`config.mk`:
```
export PLATFORM = ihp-sg13g2
export DESIGN_NAME = rename_unit_flat
export DESIGN_NICKNAME = d
export VERILOG_FILES = /design/src/rtl/rename_if.sv /design/src/rtl/rename_unit.sv /design/src/flat_wrapper.sv
export SDC_FILE = /design/constraint.sdc
export NUM_CORES = 1
export LEC_CHECK = 0
export ABC_AREA = 1
export CAP_MARGIN = 20
export CELL_PAD_IN_SITES_DETAIL_PLACEMENT = 1
export CELL_PAD_IN_SITES_GLOBAL_PLACEMENT = 2
export CORE_ASPECT_RATIO = 1.4
export CORE_UTILIZATION = 36
export DETAILED_ROUTE_END_ITERATION = 12
export DONT_BUFFER_PORTS = 1
export GPL_TIMING_DRIVEN = 0
export PLACE_DENSITY = 0.79
export SYNTH_ARGS = -nofsm -noshare
export SYNTH_HDL_FRONTEND = slang
export SYNTH_SLANG_ARGS = --single-unit
```
`constraint.sdc`:
```
create_clock -name clk -period 2.89 [get_ports clk]
set_clock_uncertainty 0.2 [all_clocks]
set_input_delay 0.7225 -clock clk [delete_from_list [all_inputs] [get_ports clk]]
set_output_delay 0.7225 -clock clk [all_outputs]
set_load 0.05 [all_outputs]
```
`src/rtl/rename_if.sv`:
```
// rename_if: rename request, renamed-op result, retire and flush signals of rename_unit
interface rename_if #(parameter int AW = 3, parameter int TW = 4, parameter int CW = 5);
  logic          in_valid;
  logic          in_ready;
  logic [AW-1:0] in_src1;
  logic [AW-1:0] in_src2;
  logic [AW-1:0] in_dst;
  logic          out_valid;
  logic [TW-1:0] out_psrc1;
  logic [TW-1:0] out_psrc2;
  logic [TW-1:0] out_pdst;
  logic [TW-1:0] out_old_pdst;
  logic          retire_ena;
  logic [AW-1:0] retire_arch;
  logic [TW-1:0] retire_pdst;
  logic [TW-1:0] retire_old_pdst;
  logic          flush;
  logic [CW-1:0] free_count;
  modport master (
    output in_valid, in_src1, in_src2, in_dst, retire_ena, retire_arch, retire_pdst, retire_old_pdst, flush,
    input  in_ready, out_valid, out_psrc1, out_psrc2, out_pdst, out_old_pdst, free_count
  );
  modport slave (
    input  in_valid, in_src1, in_src2, in_dst, retire_ena, retire_arch, retire_pdst, retire_old_pdst, flush,
    output in_ready, out_valid, out_psrc1, out_psrc2, out_pdst, out_old_pdst, free_count
  );
endinterface

```
`src/rtl/rename_unit.sv`:
```
// rename_unit: register renaming with speculative/committed map tables and a free-tag vector
module rename_unit #(
  parameter int ARCH_REGS = 8,
  parameter int PRF_SIZE  = 16
) (
  input logic     clk,
  input logic     rst,
  rename_if.slave io
);
  localparam int TW = $clog2(PRF_SIZE);
  localparam int CW = $clog2(PRF_SIZE + 1);
  logic [TW-1:0]       spec_rat  [ARCH_REGS];
  logic [TW-1:0]       arch_rat  [ARCH_REGS];
  logic [TW-1:0]       arch_next [ARCH_REGS];
  logic [PRF_SIZE-1:0] free_q;
  logic [PRF_SIZE-1:0] free_next;
  logic [PRF_SIZE-1:0] used;
  logic [TW-1:0]       alloc;
  logic [CW-1:0]       cnt;
  logic                accept;
  logic                alloc_en;
  assign io.in_ready = !rst && !io.flush && (io.in_dst == '0 || |free_q);
  assign accept      = io.in_valid && io.in_ready;
  assign alloc_en    = accept && io.in_dst != '0;
  always_comb begin
    alloc = '0;
    for (int i = PRF_SIZE - 1; i > 0; i--)
      if (free_q[i]) alloc = TW'(i);
  end
  // flush recovery rebuilds the free vector from the post-retire committed map
  always_comb begin
    arch_next = arch_rat;
    if (io.retire_ena && io.retire_arch != '0) arch_next[io.retire_arch] = io.retire_pdst;
    used = '0;
    for (int i = 0; i < ARCH_REGS; i++) used[arch_next[i]] = 1'b1;
    free_next = free_q;
    if (alloc_en) free_next[alloc] = 1'b0;
    if (io.retire_ena) free_next[io.retire_old_pdst] = 1'b1;
    if (io.flush) free_next = ~used;
    free_next[0] = 1'b0;
    cnt = '0;
    for (int i = 0; i < PRF_SIZE; i++) cnt = cnt + CW'(free_next[i]);
  end
  always_ff @(posedge clk) begin
    if (rst) begin
      for (int i = 0; i < ARCH_REGS; i++) begin
        spec_rat[i] <= TW'(i);
        arch_rat[i] <= TW'(i);
      end
      for (int i = 0; i < PRF_SIZE; i++) free_q[i] <= i >= ARCH_REGS;
      io.free_count   <= CW'(PRF_SIZE - ARCH_REGS);
      io.out_valid    <= 1'b0;
      io.out_psrc1    <= '0;
      io.out_psrc2    <= '0;
      io.out_pdst     <= '0;
      io.out_old_pdst <= '0;
    end else begin
      arch_rat <= arch_next;
      if (io.flush) spec_rat <= arch_next;
      else if (alloc_en) spec_rat[io.in_dst] <= alloc;
      free_q          <= free_next;
      io.free_count   <= cnt;
      io.out_valid    <= accept;
      io.out_psrc1    <= accept ? spec_rat[io.in_src1] : '0;
      io.out_psrc2    <= accept ? spec_rat[io.in_src2] : '0;
      io.out_pdst     <= alloc_en ? alloc : '0;
      io.out_old_pdst <= alloc_en ? spec_rat[io.in_dst] : '0;
    end
  end
endmodule

```
`src/flat_wrapper.sv`:
```
// flat-port wrapper written by rule: the top's interface ports become plain ports
module rename_unit_flat 
#(
  parameter int ARCH_REGS = 8,
  parameter int PRF_SIZE  = 16
)
  (clk, rst, io_in_valid, io_in_src1, io_in_src2, io_in_dst, io_retire_ena, io_retire_arch, io_retire_pdst, io_retire_old_pdst, io_flush, io_in_ready, io_out_valid, io_out_psrc1, io_out_psrc2, io_out_pdst, io_out_old_pdst, io_free_count);
  rename_if io_i ();
  input logic clk;
  input logic rst;
  input wire logic [$bits(io_i.in_valid)-1:0] io_in_valid;
  input wire logic [$bits(io_i.in_src1)-1:0] io_in_src1;
  input wire logic [$bits(io_i.in_src2)-1:0] io_in_src2;
  input wire logic [$bits(io_i.in_dst)-1:0] io_in_dst;
  input wire logic [$bits(io_i.retire_ena)-1:0] io_retire_ena;
  input wire logic [$bits(io_i.retire_arch)-1:0] io_retire_arch;
  input wire logic [$bits(io_i.retire_pdst)-1:0] io_retire_pdst;
  input wire logic [$bits(io_i.retire_old_pdst)-1:0] io_retire_old_pdst;
  input wire logic [$bits(io_i.flush)-1:0] io_flush;
  output wire logic [$bits(io_i.in_ready)-1:0] io_in_ready;
  output wire logic [$bits(io_i.out_valid)-1:0] io_out_valid;
  output wire logic [$bits(io_i.out_psrc1)-1:0] io_out_psrc1;
  output wire logic [$bits(io_i.out_psrc2)-1:0] io_out_psrc2;
  output wire logic [$bits(io_i.out_pdst)-1:0] io_out_pdst;
  output wire logic [$bits(io_i.out_old_pdst)-1:0] io_out_old_pdst;
  output wire logic [$bits(io_i.free_count)-1:0] io_free_count;
  assign io_i.in_valid = io_in_valid;
  assign io_i.in_src1 = io_in_src1;
  assign io_i.in_src2 = io_in_src2;
  assign io_i.in_dst = io_in_dst;
  assign io_i.retire_ena = io_retire_ena;
  assign io_i.retire_arch = io_retire_arch;
  assign io_i.retire_pdst = io_retire_pdst;
  assign io_i.retire_old_pdst = io_retire_old_pdst;
  assign io_i.flush = io_flush;
  assign io_in_ready = io_i.in_ready;
  assign io_out_valid = io_i.out_valid;
  assign io_out_psrc1 = io_i.out_psrc1;
  assign io_out_psrc2 = io_i.out_psrc2;
  assign io_out_pdst = io_i.out_pdst;
  assign io_out_old_pdst = io_i.out_old_pdst;
  assign io_free_count = io_i.free_count;
  rename_unit #(.ARCH_REGS(ARCH_REGS), .PRF_SIZE(PRF_SIZE)) u_core (.clk(clk), .rst(rst), .io(io_i));
endmodule
```
==> results of run 1 <==
==> through the flow <==
stage                     hold WS [ns]  TNS, ns  std cells
after floorplan                 0.0706   -0.825       1085
final                            0.119    -1.78       1229
after detailed placement         0.116    -5.64       1107
after global routing             0.143    -2.80       1229
after global placement           0.110    -4.07       1085
after CTS                        0.127    -1.21       1213
==> critical path: cells and delay by family <==
family          cells  cell delay, ns
xor+xnor            1            0.14
simple gates       23            1.64
buf+inv             6            0.52
compound gates      3            0.25
==> repair_timing <==
item | CTS | global route
setup buffers | 90 | 21
pin swaps | 35 | 19
resized for setup | 51 | 21
hold endpoints to repair | 0 | 0
setup endpoints to repair | 4 | 13
==> cells in the final DEF (no fill, tap or decap) <==
| master | instances |
|---|---|
| a21o_1 | 18 |
| a21oi_1 | 80 |
| a21oi_2 | 23 |
| a221oi_1 | 15 |
| a22oi_1 | 45 |
| and2_1 | 5 |
| and3_1 | 2 |
| buf_1 | 122 |
| buf_16 | 16 |
| buf_2 | 21 |
| buf_4 | 11 |
| buf_8 | 5 |
| dfrbpq_1 | 96 |
| inv_1 | 133 |
| inv_16 | 1 |
| inv_2 | 10 |
| inv_4 | 1 |
| nand2_1 | 172 |
| nand2_2 | 31 |
| nand2b_1 | 14 |
| nand2b_2 | 1 |
| nand3_1 | 55 |
| nand4_1 | 11 |
| nor2_1 | 101 |
| nor2_2 | 25 |
| nor2b_1 | 11 |
| nor2b_2 | 1 |
| nor3_1 | 10 |
| nor3_2 | 4 |
| nor4_1 | 1 |
| nor4_2 | 1 |
| o21ai_1 | 83 |
| tiehi | 96 |
| tielo | 1 |
| xnor2_1 | 6 |
| xor2_1 | 1 |
==> report_power, final <==
group          total [mW]  internal [mW]  switching (mW)
Clock                1.27          0.829           0.437
Combinational       0.700          0.232           0.467
Sequential           1.91           1.84          0.0765
==> registers in the layout (all words and copies together) (netlist names), 4 cells and up <==
name / cells
u_core.io.out_old_pdst: 4
u_core.arch_rat: 28
u_core.io.free_count: 4
u_core.io.out_psrc2: 4
u_core.io.out_pdst: 4
u_core.spec_rat: 32
u_core.free_q: 15
u_core.io.out_psrc1: 4
==> area by class of cell <==
class | count | area share (%)
plain buffers | 31 | 1.69
repair buffers | 127 | 7.23
inverters | 145 | 5.65
multi-input cells | 716 | 44.1
tie cells | 97 | 4.72
flip-flops and latches | 96 | 31.6
clock buffers | 17 | 5.03
==> how the worst max path moves through the flow <==
stage                                               to              start  cells past startpoint
floorplan           u_core.io.free_count[3]$_SDFF_PP1_      io_retire_ena                     28
global placement    u_core.io.free_count[2]$_SDFF_PP0_  io_retire_arch[2]                     25
detailed placement  u_core.io.free_count[3]$_SDFF_PP1_      io_retire_ena                     23
CTS                 u_core.io.free_count[1]$_SDFF_PP0_      io_retire_ena                     28
global route        u_core.io.free_count[1]$_SDFF_PP0_      io_retire_ena                     30
finish              u_core.io.free_count[1]$_SDFF_PP0_      io_retire_ena                     33
==> metal layers <==
metal / GRT usage, % / share of wire [%]
Metal2: 30.1 / 55
Metal3: 13.4 / 35
Metal4: 1.85 / 9.2
Metal5: 0 / 0.054
==> logic make-up (layout without fill, tap and decap cells) <==
| kind of cell | count (synthesis) | after routing | share of synthesized area [%] |
|---|---|---|---|
| buffers and inverters | 176 | 320 | 8.66 |
| XOR/XNOR | 7 | 7 | 0.838 |
| other | 2 | 97 | 0.120 |
| flip-flops | 96 | 96 | 38.8 |
| AND/OR/NAND/NOR | 445 | 445 | 29.6 |
| AO/OA/AOI/OAI | 264 | 264 | 22.0 |
==> qor.csv, run 1 <==
metric,value,unit
cell accounting for the most synthesized area,dfrbpq_1,
DRT iter0 DRCs,551,
num ports,48,
RSZ-0062 raised after global routing,yes,
max-fanout violation count,1,
element type at the critical path end,flip-flop,
aggregate routed wire length,38.5,mm
Worst Hold End,u_core.spec_rat[28]$_SDFFE_PP0P_,
Least-Margin Pin Slew,0.459,ns
Bufs on Longest Clock Path,2,
GR Util All Layers,10.9,%
register area share after synthesis,38.8,%
final setup vio count,5,
Mapped Area,12100,sq um
Sink Count,96,
Synth Area per Inst,12.2,sq um
Synth Register Bits,96,
Worst Hold Launch,u_core.spec_rat[28]$_SDFFE_PP0P_,
VDD IR max,16.2,mV
Core ar.,33300,sq um
Layout area overhead,22.9,%
worst r2r dst,u_core.io.free_count[1]$_SDFF_PP0_,
ratio of cells with drive above 1 in the final layout,12.3,%
post-DP HPWL,30.6,mm
CP max stage delay,0.14,ns
DRT Pass-1 Iters,5,
Fin. Hold Viols,0,
Metal4 wire length,3.53,mm
die width,190,microns
pwr dens,260,nW/um^2
Slew Limit Headroom,81.7,%
number of diodes,0,
post-route antenna net violation count,0,
CP startpoint kind,input port,
RePlAce Congestion,0.561,
Routed Metal2 length,21.4,mm
routed length per instance,31.4,microns
Chip Height,252,microns
Max Fanout on Critical Path,7,
post-placement cell area,13000,sq um
Hold Crit Class,flip-flop to flip-flop,
CTS buffer count,17,
die area,47900,sq um
Reg2Reg Depth,32,
LEAKAGE,1090,nW
area of the multi-input gates,6570,sq um
most frequent cell after synthesis,nand2_1,
later-pin clock latency in the skew report,0.30,ns
hold depth,2,
status,"finished, violations left",
top post-synthesis cells by count,"nand2_1 (186), inv_1 (140), nor2_1 (119)",
Synth cell types,31,
Crit Path Class,input port to flip-flop,
FF-to-FF Start,u_core.free_q[2]$_SDFF_PP0_,
final worst-path cycle share,114,%
Post-route DRC,0,
H-tree depth,4,
total power,3.88,mW
share of the synthesized area in the top cell type,38.8,%
Initial Util,36.4,%
ys flop type,dfrbpq_1,
r2r setup slk,-0.23,ns
IO buf count,0,
vias in the first global route,7560,
largest net degree at the start of global routing,17,
min Tclk post-route,3.30,ns
synth warn,1,
CTS tree,done,
drt via density,6.28,
routed wl Metal3,13.6,mm
pre-CTS setup slack,-0.975,ns
"Core Util, Final",44.7,%
initial antenna violation count,0,
crit path DAT,3.28,ns
Setup WS post-layout,-0.412,ns
# rows,57,
cell area after layout,14900,sq um
Final nets,1256,
CTS Hold Bufs,0,
tap cells,0,
post-synthesis cell count,990,
Fmax,303,MHz
failing checks,"fanout limit, setup timing",
WP data required,2.87,ns
CP max-delay cell,xor2_1,
final global-route overflow total,0,
fin. max-slew vios,0,
max cap viols,0,
CTS root buffer,buf_8,
FILL cells,2550,
"CTS clk-pin slew, worst paths",0.03,ns
FF/Latch Area,4700,sq um
"top cells by area, synth","dfrbpq_1 (39%), nand2_1 (11%), nor2_1 (7.1%)",
via count,7712,
first-pass GRT wire length,56.9,mm
No activity file was read; power rests on OpenSTA's default activity.
==> inputs of run 2 (changes only) <==
--- a/config.mk
+++ b/config.mk
@@ -11,10 +11,11 @@
 export CELL_PAD_IN_SITES_GLOBAL_PLACEMENT = 2
 export CORE_ASPECT_RATIO = 1.4
 export CORE_UTILIZATION = 36
+export CTS_BUF_LIST = sg13g2_buf_16
 export DETAILED_ROUTE_END_ITERATION = 12
 export DONT_BUFFER_PORTS = 1
 export GPL_TIMING_DRIVEN = 0
-export PLACE_DENSITY = 0.79
+export PLACE_DENSITY = 0.81
 export SYNTH_ARGS = -nofsm -noshare
 export SYNTH_HDL_FRONTEND = slang
 export SYNTH_SLANG_ARGS = --single-unit
==> run 2 against run 1 <==
- the flow still finishes with violations (fanout limit, setup timing)
- highest routed layer unchanged
- core utilization up 0.51 points
- clock power hardly changed
- wire length down 1.1%
- first-iteration DRC count grew 4.4%
- combinational power rose by 1%
- non-clock buffer count is 18 higher
- worst setup slack worse by 0.15 ns
- count of clock-buffer cells in the layout unchanged
- final cell count increased by 1.5%
- register-to-register slack worse by 0.10 ns
- total power rose by 0.14%
- hold slack improved by 0.0059 ns
==> qor.csv, run 2 (synthesis gave the netlist of run 1 again) <==
metric,value,unit,change
# rows,57,,unchanged
largest net degree at the start of global routing,17,,unchanged
RePlAce Congestion,0.545,,was 0.561
Chip Height,252,microns,unchanged
IO buf count,0,,unchanged
final worst-path cycle share,119,%,was 114%
initial antenna violation count,0,,unchanged
hold slack final,0.125,ns,was 0.119 ns
Sink Count,96,,unchanged
H-tree depth,4,,unchanged
aggregate routed wire length,38.1,mm,was 38.5 mm
"CTS clk-pin slew, worst paths",0.03,ns,about the same
tap cells,0,,unchanged
Fin. Hold Viols,0,,unchanged
CP startpoint kind,input port,,unchanged
CTS tree,done,,unchanged
CTS root buffer,buf_16,,was buf_8
Post-route DRC,0,,unchanged
LEAKAGE,1080,nW,was 1090 nW
Routed Metal2 length,20.9,mm,was 21.4 mm
most frequent cells in the layout,"nand2_1 (170), buf_1 (142), inv_1 (130), dfrbpq_1 (96), tiehi (96)",,"was nand2_1 (172), inv_1 (133), buf_1 (122), nor2_1 (101)"
Bufs on Longest Clock Path,2,,unchanged
Fmax,290,MHz,was 303 MHz
status,"finished, violations left",,unchanged
num ports,48,,unchanged
crit path DAT,3.35,ns,was 3.28 ns
die width,190,microns,unchanged
DRT iter0 DRCs,575,,was 551
FILL cells,2533,,was 2550
pwr dens,258,nW/um^2,was 260 nW/um^2
Crit Path Class,input port to flip-flop,,unchanged
GR Util All Layers,10.5,%,was 10.9%
Slew Limit Headroom,84.3,%,was 81.7%
die area,47900,sq um,unchanged
drt via density,6.25,,was 6.28
failing checks,"fanout limit, setup timing",,unchanged
"commonest non-fill, non-tap cell in the layout",nand2_1,,unchanged
VDD IR max,5.29,mV,was 16.2 mV
ratio of cells with drive above 1 in the final layout,12.8,%,was 12.3%
total power,3.89,mW,was 3.88 mW
WP data required,2.79,ns,was 2.87 ns
biggest regs,"u_core.spec_rat (32), u_core.arch_rat (28), u_core.free_q (15)",,unchanged
via count,7796,,was 7712
routed wl Metal3,13.5,mm,was 13.6 mm
routed length per instance,30.6,microns,was 31.4 microns
max FFs per register,32,,unchanged
Initial Util,36.4,%,unchanged
Hold Crit Class,flip-flop to flip-flop,,unchanged
first-pass GRT wire length,55.1,mm,was 56.9 mm
vias in the first global route,7477,,was 7560
CP max stage delay,0.13,ns,was 0.14 ns
Least-Margin Pin Slew,0.395,ns,was 0.459 ns
hold depth,2,,unchanged
number of diodes,0,,unchanged
final setup vio count,5,,unchanged
RSZ-0062 raised after global routing,yes,,unchanged
element type at the critical path end,flip-flop,,unchanged
area of the multi-input gates,6600,sq um,was 6570 sq um
fin. max-slew vios,0,,unchanged
Layout area overhead,24.3,%,was 22.9%
Setup WS post-layout,-0.561,ns,was -0.412 ns
post-route antenna net violation count,0,,unchanged
max cap viols,0,,unchanged
post-DP HPWL,30.1,mm,was 30.6 mm
Core ar.,33300,sq um,unchanged
DRT Pass-1 Iters,8,,was 5
pre-CTS setup slack,-1.06,ns,was -0.975 ns
later-pin clock latency in the skew report,0.22,ns,was 0.30 ns
CTS buffer count,17,,unchanged
Reg2Reg Depth,32,,unchanged
Metal4 wire length,3.70,mm,was 3.53 mm
Final nets,1274,,was 1256
largest register by flop count,u_core.spec_rat,,unchanged
max-fanout violation count,1,,unchanged
CP max-delay cell,nor3_2,,was xor2_1
CP dominant cell by count,buf_1,,
final global-route overflow total,0,,unchanged
FF/Latch Area,4700,sq um,unchanged
Max Fanout on Critical Path,5,,was 7
min Tclk post-route,3.45,ns,was 3.30 ns
==> run 2: cell types whose count changed in the layout (fill, tap and decap cells not counted), sizes merged <==
cell / change
buf: +18
==> run 2: repair_timing <==
item,CTS,global route
hold endpoints to repair,0,0
setup endpoints to repair,4,14
resized for setup,46,41
pin swaps,38,46
hold buffers,0,0
setup buffers,74,56
==> run 2: final cells by class <==
| cell class | instances | area share, % |
|---|---|---|
| Multi-Input combinational cell | 716 | 43.8 |
| Buffer | 31 | 1.77 |
| Inverter | 145 | 5.60 |
| Tie cell | 97 | 4.67 |
| Sequential cell | 96 | 31.2 |
| Clock buffer | 17 | 5.12 |
| Timing Repair Buffer | 145 | 7.87 |
==> run 2: path summary, 6_finish.rpt <==
kind,startpoint,to,slack [ns]
hold reg to reg,u_core.spec_rat[28]$_SDFFE_PP0P_,u_core.spec_rat[28]$_SDFFE_PP0P_,0.12
hold / removal,u_core.spec_rat[28]$_SDFFE_PP0P_,u_core.spec_rat[28]$_SDFFE_PP0P_,0.12
setup reg to reg,u_core.free_q[2]$_SDFF_PP0_,u_core.free_q[1]$_SDFF_PP0_,-0.33
setup / recovery,io_retire_ena,u_core.free_q[1]$_SDFF_PP0_,-0.56
==> run 2: power breakdown <==
part           switching [mW]  internal, mW
registers              0.0766          1.84
clock network           0.412         0.848
logic                   0.470         0.239
total                   0.958          2.93
==> run 2: worst max-delay path: cells and delay by family <==
family / cells / cell delay (ns)
AO/OA/AOI/OAI: 2 / 0.19
buffers and inverters: 24 / 1.78
AND/OR/NAND/NOR: 8 / 0.65
==> run 2: stage by stage <==
stage | setup TNS [ns] | std cells | util, % | area, sq um
2_1_floorplan | -0.825 | 1085 | - | 12800
3_3_place_gp | -4.69 | 1085 | 38.5 | 12800
3_5_place_dp | -5.48 | 1107 | 39.0 | 13000
4_1_cts | -1.93 | 1198 | 43.6 | 14500
5_1_grt | -3.66 | 1247 | 45.3 | 15100
6_report | -2.48 | 1247 | 45.3 | 15100
==> run 2: per-layer routing <==
metal	part of all wire, %	track usage [%]
Metal5	0.18	0
Metal4	9.7	1.47
Metal3	35	13.2
Metal2	55	29.1
==> inputs of run 3 (changes only) <==
--- a/config.mk
+++ b/config.mk
@@ -5,12 +5,11 @@
 export SDC_FILE = /design/constraint.sdc
 export NUM_CORES = 1
 export LEC_CHECK = 0
-export ABC_AREA = 1
 export CAP_MARGIN = 20
 export CELL_PAD_IN_SITES_DETAIL_PLACEMENT = 1
 export CELL_PAD_IN_SITES_GLOBAL_PLACEMENT = 2
 export CORE_ASPECT_RATIO = 1.4
-export CORE_UTILIZATION = 36
+export CORE_UTILIZATION = 38
 export CTS_BUF_LIST = sg13g2_buf_16
 export DETAILED_ROUTE_END_ITERATION = 12
 export DONT_BUFFER_PORTS = 1
==> run 3 against run 2 <==
- the flow still finishes with violations (fanout limit, setup timing)
- synthesized cell count fell by 1.6%
- wire length grew 7.2%
- final area increased by 7.0%
- sequential share of layout area fell by 2.0 points
- worst setup slack worse by 0.0029 ns
- highest routed layer unchanged
==> qor.csv, run 3 <==
metric,value,unit,change
Crit path max-delay family,simple AND/OR/NAND/NOR gates,,was buffers and inverters
Reg2Reg Depth,21,,was 32
Max Fanout on Critical Path,8,,was 5
Worst path depth,21,,was 34
num ports,48,,unchanged
"Core Util, Final",46.3,%,was 45.3%
RSZ-0062 raised after global routing,yes,,unchanged
Setup WS post-layout,-0.563,ns,was -0.561 ns
hold slack final,0.120,ns,was 0.125 ns
pre-CTS setup slack,-1.45,ns,was -1.06 ns
Chip Height,258,microns,was 252 microns
Synth cell types,40,,was 31
launch point of the critical path,io_retire_arch[2],,was io_retire_ena
GR Util All Layers,10.8,%,was 10.5%
min Tclk post-route,3.45,ns,about the same
Crit Path Class,input port to flip-flop,,unchanged
later-pin clock latency in the skew report,0.23,ns,was 0.22 ns
Bufs and invs on worst path,6,,was 24
max cap viols,0,,unchanged
Synth Register Bits,96,,unchanged
ratio of cells with drive above 1 in the final layout,10.4,%,was 12.8%
status,"finished, violations left",,unchanged
Mapped Area,13600,sq um,was 12100 sq um
Least-Margin Pin Slew,0.537,ns,was 0.395 ns
failing checks,"fanout limit, setup timing",,unchanged
Post-route DRC,0,,unchanged
Sink Count,96,,unchanged
Initial Util,38.9,%,was 36.4%
register area share after synthesis,34.7,%,was 38.8%
aggregate routed wire length,40.9,mm,was 38.1 mm
tap cells,0,,unchanged
Worst Hold Launch,u_core.spec_rat[8]$_SDFFE_PP1P_,,was u_core.spec_rat[28]$_SDFFE_PP0P_
"commonest non-fill, non-tap cell in the layout",buf_1,,was nand2_1
cell accounting for the most synthesized area,dfrbpq_1,,unchanged
placed cells,1113,,was 1107
synth warn,1,,unchanged
Fmax,290,MHz,about the same
ys flop type,dfrbpq_1,,unchanged
element type at the critical path end,flip-flop,,unchanged
Fin. Hold Viols,0,,unchanged
clock share of power,32.1,%,was 32.4%
"top cells by area, synth","dfrbpq_1 (35%), nand2_1 (5.4%), nor2_1 (5.4%)",,"was dfrbpq_1 (39%), nand2_1 (11%), nor2_1 (7.1%)"
Comb pwr share,20.1,%,was 18.2%
sequential share of power,47.8,%,was 49.3%
CP startpoint kind,input port,,unchanged
H-tree depth,4,,unchanged
routed wl Metal3,15.7,mm,was 13.5 mm
die width,195,microns,was 190 microns
hold depth,2,,unchanged
Routed Metal2 length,21.6,mm,was 20.9 mm
WP data required,2.79,ns,about the same
number of diodes,0,,unchanged
FF/Latch Area,4700,sq um,unchanged
Hold Crit Class,flip-flop to flip-flop,,unchanged
fin. max-slew vios,0,,unchanged
Synth Area per Inst,13.9,sq um,was 12.2 sq um
Sw Ratio,24.2,%,was 24.6%
vias in the first global route,7918,,was 7477
max FFs per register,32,,unchanged
Slew Limit Headroom,78.6,%,was 84.3%
post-DP HPWL,33.0,mm,was 30.1 mm
initial antenna violation count,0,,unchanged
IO buf count,0,,unchanged
DRT Pass-1 Iters,5,,was 8
Layout area overhead,19.0,%,was 24.3%
CTS buffer count,17,,unchanged
VDD IR max,4.12,mV,was 5.29 mV
DRT iter0 DRCs,745,,was 575
non-filler instance count after layout,1174,,was 1247
# rows,58,,was 57
first-pass GRT wire length,59.7,mm,was 55.1 mm
top post-synthesis cells by count,"nand2_1 (101), nor2_1 (100), dfrbpq_1 (96)",,"was nand2_1 (186), inv_1 (140), nor2_1 (119)"
CP max-delay cell,a221oi_1,,was nor3_2
drt via density,6.84,,was 6.25
crit path DAT,3.35,ns,about the same
Bufs on Longest Clock Path,2,,unchanged
largest register by flop count,u_core.spec_rat,,unchanged
area of the multi-input gates,8010,sq um,was 6600 sq um
most frequent cell after synthesis,nand2_1,,unchanged
FF-to-FF Start,u_core.free_q[1]$_SDFF_PP0_,,was u_core.free_q[2]$_SDFF_PP0_
post-route antenna net violation count,0,,unchanged
final setup vio count,4,,was 5
final worst-path cycle share,119,%,about the same
biggest regs,"u_core.spec_rat (32), u_core.arch_rat (28), u_core.free_q (15)",,unchanged
FILL cells,2550,,was 2533
CP max stage delay,0.25,ns,was 0.13 ns
share of the synthesized area in the top cell type,34.7,%,was 38.8%
cells along the critical path,"buf_8, buf_8, and4_1, buf_8, nor3_2, a22oi_1, and3_1, a221oi_1, buf_2, and2_1, nand2_1, and4_1, nor4_2, xor2_1, buf_2, and3_2, o21ai_1, a221oi_1, buf_2, xnor2_1, nor2_1",,
via count,8030,,was 7796
LEAKAGE,1130,nW,was 1080 nW
Final nets,1201,,was 1274
net switching power figure,966,uW,was 958 uW
final global-route overflow total,0,,unchanged
post-synthesis cell count,974,,was 990
pwr dens,248,nW/um^2,was 258 nW/um^2
Int Pwr,3.03,mW,was 2.93 mW
total power,4.00,mW,was 3.89 mW
max-fanout violation count,1,,unchanged
CTS root buffer,buf_16,,unchanged
CTS tree,done,,unchanged
Metal4 wire length,3.56,mm,was 3.70 mm
RePlAce Congestion,0.648,,was 0.545
die area,50300,sq um,was 47900 sq um
routed length per instance,34.8,microns,was 30.6 microns
largest net degree at the start of global routing,17,,unchanged
most frequent cells in the layout,"buf_1 (123), nand2_1 (99), dfrbpq_1 (96), tiehi (96), nor2_1 (95)",,"was nand2_1 (170), buf_1 (142), inv_1 (130), dfrbpq_1 (96), tiehi (96)"
Core ar.,34800,sq um,was 33300 sq um
"CTS clk-pin slew, worst paths",0.03,ns,about the same
## run 3: power by group through the flow
stage	Combinational [mW]	Sequential [mW]	Clock (mW)
floorplan	0.506	1.91	0
global placement	0.654	1.93	0
detailed placement	0.678	1.93	0
CTS	0.772	1.91	1.31
global route	0.878	1.92	1.36
finish	0.802	1.91	1.28
## run 3: metal layers
| layer | share of wire (%) | GRT usage [%] |
|---|---|---|
| Metal2 | 53 | 29.8 |
| Metal3 | 38 | 14.2 |
| Metal4 | 8.7 | 1.56 |
| Metal5 | 0.012 | 0 |
## run 3: area by class of cell
class	instances	area share (%)
timing repair buffer	89	5.23
multi-input combinational	755	49.7
inverter	34	1.20
sequential	96	29.2
buffer	86	5.58
clock buffer	17	4.78
tie	97	4.37
## run 3: path summary, 6_finish.rpt
path                                         to  slack, ns
min             u_core.spec_rat[8]$_SDFFE_PP1P_       0.12
max          u_core.io.free_count[2]$_SDFF_PP0_      -0.56
max reg2reg  u_core.io.free_count[2]$_SDFF_PP0_      -0.30
min reg2reg     u_core.spec_rat[8]$_SDFFE_PP1P_       0.12
## run 3: timing repair
item                       4_1_cts  5_1_grt
hold endpoints to repair         0        0
resized for setup               65        8
pin swaps                       42       25
setup endpoints to repair        4       12
setup buffers                   32       15
hold buffers                     0        0
## run 3: logic make-up (layout without fill, tap and decap cells)
logic type	after synthesis	in the layout	synth area share, %
mux	28	28	6.40
buf+inv	121	226	7.30
xor+xnor	19	19	2.04
flops	96	96	34.7
other cells	2	97	0.107
compound gates	210	210	16.5
simple gates	498	498	32.9
## run 3: stage by stage
| stage | instance area [sq um] | setup TNS (ns) |
|---|---|---|
| 2_1_floorplan | 14300 | -0.976 |
| 3_3_place_gp | 14300 | -4.60 |
| 3_5_place_dp | 14600 | -6.46 |
| 4_1_cts | 16000 | -1.36 |
| 5_1_grt | 16100 | -2.13 |
| 6_report | 16100 | -1.73 |
## run 3: worst min-delay path: stages, from the launching register on
cell	delay, ns
dfrbpq_1	0.19
nand2_1	0.05
nand2_1	0.05
